**src/rtl/screen_uart_pkg.sv**
```systemverilog
// Shared constants and FSM encoding for the screen link UART (tx and rx).
package screen_uart_pkg;

  // Bit period at 29.4912 MHz: 246 clocks, about 119.9 kbaud.
  localparam int CLKS_PER_BIT  = 246;
  localparam int FRAME_BITS_P  = 11;  // start, 8 data, parity, stop
  localparam int FRAME_BITS_NP = 10;  // start, 8 data, stop

  typedef enum logic [1:0] {
    ST_IDLE  = 2'd0,
    ST_LEAD  = 2'd1,
    ST_SHIFT = 2'd2,
    ST_TAIL  = 2'd3
  } tx_state_e;

  // Line order, LSB first out: {stop, parity, data[7:0], start}.
  // Without parity the parity slot becomes a second idle-high bit that is
  // never sent, so one 11-bit shifter serves both frame formats.
  function automatic logic [10:0] build_frame(input logic [7:0] data,
                                              input logic       parity_en,
                                              input logic       parity_odd);
    logic par;
    par = (^data) ^ parity_odd;
    if (parity_en) return {1'b1, par, data, 1'b0};
    else           return {1'b1, 1'b1, data, 1'b0};
  endfunction

endpackage

```
**src/rtl/screen_baud_tick.sv**
```systemverilog
// Clear-able bit-period counter: one-clock tick every CLKS_PER_BIT enabled clocks.
module screen_baud_tick #(
  parameter int CLKS_PER_BIT = screen_uart_pkg::CLKS_PER_BIT
) (
  input  logic clk_i,
  input  logic rst_i,
  input  logic clr_i,
  input  logic en_i,
  output logic tick_o
);

  localparam logic [15:0] LAST = 16'(CLKS_PER_BIT - 1);

  logic [15:0] cnt_q;

  assign tick_o = en_i && (cnt_q == LAST);

  // Count enabled clocks, wrapping at the end of each bit cell; clear restarts a cell.
  always_ff @(posedge clk_i) begin
    // NOTE: sequential state uses non-blocking assignments so every flop samples pre-edge values.
    if (rst_i || clr_i) cnt_q <= '0;
    else if (en_i)      cnt_q <= (cnt_q == LAST) ? 16'd0 : cnt_q + 16'd1;
  end

endmodule

```
**src/rtl/screen_tx.sv**
```systemverilog
// RS485 UART transmitter for the screen link, with holding register and DE guard times.
module screen_tx #(
  parameter int CLKS_PER_BIT = screen_uart_pkg::CLKS_PER_BIT,
  parameter bit PARITY_EN    = 1'b1,
  parameter bit PARITY_ODD   = 1'b0,
  parameter int DE_LEAD      = 246,
  parameter int DE_TAIL      = 246
) (
  input  logic       clk_29491200Hz,
  input  logic       rst,
  input  logic [7:0] tx_data,
  input  logic       tx_valid,
  output logic       tx_ready,
  output logic       tx_out,
  output logic       tx_de,
  output logic       tx_busy,
  output logic       tx_done
);
  import screen_uart_pkg::*;

  localparam int          FRAME_BITS = PARITY_EN ? FRAME_BITS_P : FRAME_BITS_NP;
  localparam logic [3:0]  LAST_BIT   = 4'(FRAME_BITS - 1);
  localparam logic [15:0] LEAD_LAST  = 16'(DE_LEAD - 1);
  localparam logic [15:0] TAIL_LAST  = 16'(DE_TAIL - 1);

  tx_state_e   state_q;
  logic [7:0]  hold_q;
  logic        hold_full_q;
  logic [9:0]  shreg_q;     // bits still to send after the one on tx_out_q
  logic [3:0]  bit_cnt_q;
  logic [15:0] guard_q;     // LEAD / TAIL clock counter
  logic        tx_out_q;
  logic        tx_de_q;
  logic        tx_done_q;

  logic        tick;
  logic        accept;
  logic        load;
  logic        frame_end;
  logic [10:0] frame_d;

  screen_baud_tick #(.CLKS_PER_BIT(CLKS_PER_BIT)) u_baud (
    .clk_i  (clk_29491200Hz),
    .rst_i  (rst),
    .clr_i  (load),
    .en_i   (state_q == ST_SHIFT),
    .tick_o (tick)
  );

  assign accept  = tx_valid && !hold_full_q;
  assign frame_d = build_frame(hold_q, PARITY_EN, PARITY_ODD);

  // Decide when the holding byte moves into the shifter and when a stop bit ends.
  always_comb begin
    // NOTE: every always_comb output gets a default first so no path can infer a latch.
    frame_end = 1'b0;
    load      = 1'b0;
    unique case (state_q)
      ST_IDLE:  load = hold_full_q && (DE_LEAD == 0);
      ST_LEAD:  load = (guard_q == LEAD_LAST);
      ST_SHIFT: begin
        frame_end = tick && (bit_cnt_q == LAST_BIT);
        load      = frame_end && hold_full_q;
      end
      ST_TAIL:  load = hold_full_q;
    endcase
  end

  // Holding register data; only meaningful while hold_full_q is set.
  always_ff @(posedge clk_29491200Hz) begin
    // NOTE: data-only register without reset; hold_full_q qualifies it.
    if (accept) hold_q <= tx_data;
  end

  // Transmit FSM with registered line, driver-enable and done outputs.
  always_ff @(posedge clk_29491200Hz) begin
    if (rst) begin
      state_q     <= ST_IDLE;
      hold_full_q <= 1'b0;
      shreg_q     <= '1;
      bit_cnt_q   <= '0;
      guard_q     <= '0;
      tx_out_q    <= 1'b1;
      tx_de_q     <= 1'b0;
      tx_done_q   <= 1'b0;
    end else begin
      tx_done_q   <= frame_end;
      // A load frees the slot and an accept refills it in the same edge.
      hold_full_q <= accept || (hold_full_q && !load);

      unique case (state_q)
        ST_IDLE: begin
          if (hold_full_q && (DE_LEAD != 0)) begin
            state_q <= ST_LEAD;
            guard_q <= '0;
            tx_de_q <= 1'b1;
          end
        end
        ST_LEAD: begin
          guard_q <= guard_q + 16'd1;
        end
        ST_SHIFT: begin
          if (tick) begin
            if (bit_cnt_q == LAST_BIT) begin
              tx_out_q <= 1'b1;
              guard_q  <= '0;
              if (DE_TAIL == 0) begin
                state_q <= ST_IDLE;
                tx_de_q <= 1'b0;
              end else begin
                state_q <= ST_TAIL;
              end
            end else begin
              tx_out_q  <= shreg_q[0];
              shreg_q   <= {1'b1, shreg_q[9:1]};
              bit_cnt_q <= bit_cnt_q + 4'd1;
            end
          end
        end
        ST_TAIL: begin
          if (guard_q == TAIL_LAST) begin
            state_q <= ST_IDLE;
            tx_de_q <= 1'b0;
          end else begin
            guard_q <= guard_q + 16'd1;
          end
        end
      endcase

      // Loading a frame overrides whatever the state branch chose.
      if (load) begin
        state_q             <= ST_SHIFT;
        {shreg_q, tx_out_q} <= frame_d;
        bit_cnt_q           <= '0;
        tx_de_q             <= 1'b1;
      end
    end
  end

  assign tx_ready = !hold_full_q;
  assign tx_out   = tx_out_q;
  assign tx_de    = tx_de_q;
  assign tx_done  = tx_done_q;
  assign tx_busy  = (state_q != ST_IDLE) || hold_full_q;

endmodule

```
**config.mk**
```make
export PLATFORM = asap7
export DESIGN_NAME = screen_tx
export DESIGN_NICKNAME = d
export VERILOG_FILES = /design/src/rtl/screen_uart_pkg.sv /design/src/rtl/screen_baud_tick.sv /design/src/rtl/screen_tx.sv
export SDC_FILE = /design/constraint.sdc
export NUM_CORES = 1
export LEC_CHECK = 0
export BUFFER_PORTS_ARGS = -buffer_cell BUFx3_ASAP7_75t_R
export CAP_MARGIN = 10
export CORE_MARGIN = 1
export CORE_UTILIZATION = 25
export CORNER = BC
export CTS_BUF_LIST = BUFx8_ASAP7_75t_R
export DETAILED_ROUTE_END_ITERATION = 10
export SLEW_MARGIN = 40
export SYNTH_ARGS = -nofsm -noshare
export SYNTH_HDL_FRONTEND = slang
export SYNTH_SLANG_ARGS = --single-unit
```
**constraint.sdc**
```tcl
# times in ps, capacitances in fF
create_clock -name clk_29491200Hz -period 245 [get_ports clk_29491200Hz]
set_clock_uncertainty 20 [all_clocks]
set_input_delay 61.25 -clock clk_29491200Hz [delete_from_list [all_inputs] [get_ports clk_29491200Hz]]
set_output_delay 61.25 -clock clk_29491200Hz [all_outputs]
set_load 10 [all_outputs]
```
==> results.md <==
Worst setup path:
- For the worst setup path, the data arrival time is 158 ps.
- The worst setup path is launched from a flip-flop.
- Along the worst path, the maximum fanout reaches 2.
- The path type of the worst setup path is reg2out.
- The worst setup path is captured at an output port.
- The required time of the critical path is 164 ps.

GRT:
- The most used routing layer in global routing is M2.
- The global-route M2 utilization is 10.7%.
- The total routing usage reported by global routing is 4.46%.
- The total congestion overflow is 0.
- The via count of the first global-routing pass was 3065.
- The first global-routing pass estimated 1400 um of wire.
- The M3 track demand over resource is 7.97%.
- The M4 global-route usage is 1.98%.
- Entering global routing, the biggest net connects 18 pins.

Pwr:
- IR analysis of the VDD net gives a maximum drop of 3.71 mV.
- The proportion of power drawn by flip-flops and latches is 45.3%.
- For this design the ratio of total power to cell area is 15800 nW/um^2.
- The clock network accounts for 39.0% of the total power.
- The completed layout was analyzed and its total power is 0.876 mW.
- The internal power is 0.647 mW.
- Combinational logic burns 15.7% of the power.
- In this run the power spent charging and discharging nets is 0.229 mW.
- For this design the static power due to leakage is 38.6 nW.
- The net switching fraction of the power is 26.1%.

Timing:
- The time the worst path needs with I/O delays and setup is 240 ps.
- The final number of hold-violating endpoints is 0.
- The transition at the pin with the smallest max-transition slack is 58.0 ps.
- The number of pins exceeding their max-slew limit in the final report is 0.
- The worst slack on hold paths is 12.8 ps.
- The share of the clock period used by the worst path after layout is 97.8%.
- Setup violations remaining at the end of the flow were counted as 0.
- Based on the critical path, the design can be clocked at up to 4170 MHz.
- Setup repair after global routing left no endpoint under its margin.
- The remaining max-slew budget at the tightest pin is 81.9%.

Yosys:
- For this run, the number of Yosys warnings is 1.
- Synthesis instantiated 32 different standard cells from the library.
- The cell accounting for the most synthesized area is DFFHQNx1_ASAP7_75t_R.
- Summing every instance area after synthesis gives 45.4 um^2.
- Dividing the synthesized area by the synthesized cell count gives 0.126 um^2.
- The net count after synthesis is 373.
- The fraction of synthesized cell area taken by the top area cell type is 37.9%.
- Sequential cells were found to cover 37.9% of the synthesized design area.
- In this run, synthesis produced a sequential element count of 59.
- After synthesis, the cell types taking the most area are DFFHQNx1_ASAP7_75t_R (38%), AND3x1_ASAP7_75t_R (8.1%), OR4x1_ASAP7_75t_R (5.2%), NOR2x1_ASAP7_75t_R (5.0%), OAI21x1_ASAP7_75t_R (4.6%).
- The count of mapped cells out of synthesis is 362.

CTS:
- The clock drives 59 sinks.
- The tree is rooted in a BUFx8_ASAP7_75t_R.
- TritonCTS built the clock tree.
- The total CTS buffers is 9.
- The H-tree was split into 3 levels.
- Clock-pin slew was measured on the worst setup and hold paths at 12 ps.
- The clock network latency to the later pin of the worst-skew pair is 40 ps.
- The number of buffers on the longest clock path is 2.

Floorplan:
- The chip height is 15.5 um.
- The floorplan step defined a die boundary enclosing 240 um^2.
- For this configuration, the core starts out at a cell density of 25.5%.
- The I/O pin total is 16.
- The total area inside the core boundary comes to 178 um^2.
- The die is 15.5 um wide.
- After floorplanning, the core was divided into 49 placement rows.

Final layout:
- The final standard cell count with taps included and fillers excluded is 524.
- The commonest non-fill, non-tap cell in the layout is BUFx3_ASAP7_75t_R.
- Leaving out fill and tap cells, the most frequent cells in the layout are BUFx3_ASAP7_75t_R (64), DFFHQNx1_ASAP7_75t_R (58), AND3x1_ASAP7_75t_R (42), INVx1_ASAP7_75t_R (40).
- The final layout contains 432 nets.
- Measured on the finished design, the core utilization comes to 31.2%.
- The number of antenna diodes in the final layout is 0.
- The number of fillers in the final layout is 789.
- The relative area change from synthesis to final layout is 22.0%.
- The summed area of non-filler cells in the final layout is 55.5 um^2.
- The share of post-route cells with drive strength above 1 is 35.4%.

Job:
- Max-cap violations in this run came to 0.

Placed design:
- During placement, the flow inserted port buffers numbering 15.
- The total cell area at the placement stage is 52.9 um^2.
- The HPWL after detailed placement is 601 um.
- In this run, placement finished with an instance count of 504.
- The global placement routability congestion is 0.512.

Hold path:
- The kind of path behind the tightest hold check is in2reg.

Drt:
- The number of detailed-routing iterations run before antenna repair is 3.
- For this block, the via count after detailed routing is 3299.
- The first routing iteration left 114 violations.
- The total wirelength of the detailed-routed design is 831 um.
- The count of unresolved DRC violations after routing is 0.
- The detail-routed via count per cell is 6.30.
- The count of nets left with antenna violations after detail routing is 0.
- Dividing the detail-routed wire length by the instance count gives 1.59 um.

Outcome:
- The run finished with clean final reports.
Yosys cell counts:
| cell | count |
|---|---|
| AND2x2_ASAP7_75t_R | 10 |
| AND2x4_ASAP7_75t_R | 1 |
| AND2x6_ASAP7_75t_R | 1 |
| AND3x1_ASAP7_75t_R | 42 |
| AND4x1_ASAP7_75t_R | 6 |
| AND5x1_ASAP7_75t_R | 2 |
| AO21x1_ASAP7_75t_R | 13 |
| AO22x1_ASAP7_75t_R | 1 |
| AO31x2_ASAP7_75t_R | 1 |
| AOI211x1_ASAP7_75t_R | 1 |
| AOI21x1_ASAP7_75t_R | 1 |
| BUFx2_ASAP7_75t_R | 15 |
| BUFx3_ASAP7_75t_R | 3 |
| BUFx6f_ASAP7_75t_R | 3 |
| DFFHQNx1_ASAP7_75t_R | 59 |
| INVx1_ASAP7_75t_R | 39 |
| INVx2_ASAP7_75t_R | 1 |
| NAND2x1_ASAP7_75t_R | 19 |
| NAND3x1_ASAP7_75t_R | 1 |
| NOR2x1_ASAP7_75t_R | 26 |
| OA211x2_ASAP7_75t_R | 10 |
| OA21x2_ASAP7_75t_R | 8 |
| OA31x2_ASAP7_75t_R | 2 |
| OAI21x1_ASAP7_75t_R | 18 |
| OR2x2_ASAP7_75t_R | 8 |
| OR3x1_ASAP7_75t_R | 23 |
| OR3x4_ASAP7_75t_R | 1 |
| OR4x1_ASAP7_75t_R | 23 |
| OR4x2_ASAP7_75t_R | 3 |
| OR5x1_ASAP7_75t_R | 8 |
| XNOR2x2_ASAP7_75t_R | 11 |
| XOR2x2_ASAP7_75t_R | 2 |
metrics by stage:
| stage | worst slack, ps | TNS [ps] |
|---|---|---|
| floorplan | -13.7 | -129 |
| finish | 5.36 | 0 |
| global route | 1.12 | 0 |
| detailed placement | 4.80 | 0 |
| CTS | 3.34 | 0 |
| global placement | 5.37 | 0 |
state kept, by name, indices dropped and copies added, names as in the netlist:
signal / count
tx_out: 1
guard_q: 16
shreg_q: 9
hold_q: 8
u_baud.cnt_q: 16
tx_de: 1
tx_done: 1
bit_cnt_q: 4
state_q: 2
hold_full_q: 1
power by group through the flow:
| stage | combinational, mW | sequential (mW) | clock, mW |
|---|---|---|---|
| after floorplan | 0.110 | 0.408 | 0 |
| after global placement | 0.133 | 0.408 | 0 |
| after detailed placement | 0.133 | 0.408 | 0 |
| after CTS | 0.137 | 0.397 | 0.345 |
| after global routing | 0.142 | 0.397 | 0.358 |
| final | 0.137 | 0.397 | 0.342 |
layout make-up:
| type | count | area, um^2 | share of cell area, % |
|---|---|---|---|
| Clock buffer | 10 | 1.75 | 3.15 |
| Inverter | 40 | 1.78 | 3.21 |
| Tap cell | 98 | 2.86 | 5.15 |
| Timing Repair Buffer | 69 | 6.33 | 11.4 |
| Sequential cell | 59 | 17.2 | 31.0 |
| Clock inverter | 6 | 0.379 | 0.683 |
| Multi-Input combinational cell | 242 | 25.2 | 45.3 |
path summary, 6_finish.rpt:
path	startpoint	endpoint	slack, ps	cells past startpoint
worst max-delay path	state_q[0]$_SDFFE_PP0P_	tx_busy	5	5
worst min register to register	tx_de$_SDFFE_PP0P_	tx_de$_SDFFE_PP0P_	23	1
worst min-delay path	tx_data[0]	hold_q[0]$_DFFE_PP_	13	2
worst max register to register	state_q[0]$_SDFFE_PP0P_	u_baud.cnt_q[14]$_SDFFE_PP0P_	7	7
layer usage:
metal	vias to the layer above	routed length (um)	share of wire, %
M7	-	0	0
M5	0	15	1.8
M1	1377	-	-
M2	1788	363	44
M3	118	388	47
M4	16	64	7.7
M6	0	0	0
kinds of logic after synthesis:
kind of cell | count (synthesis) | share of synthesized area (%)
buf+inv | 61 | 7.83
flops | 59 | 37.9
simple gates | 174 | 35.8
xor+xnor | 13 | 4.59
compound gates | 55 | 13.9
worst max-delay path, stage by stage, from the launching register on:
cell and delay [ps]:
DFFHQNx1_ASAP7_75t_R 40, BUFx6f_ASAP7_75t_R 16, AND2x2_ASAP7_75t_R 16, NAND2x1_ASAP7_75t_R 11, BUFx3_ASAP7_75t_R 18, BUFx6f_ASAP7_75t_R 17
what timing repair did:
item | in CTS | in global routing
hold buffers | 0 | 0
setup buffers | 4 | 0
resized for setup | 3 | 1
endpoints found under the setup margin | 1 | 1
Note: power is estimated with default switching activity, not from simulation.
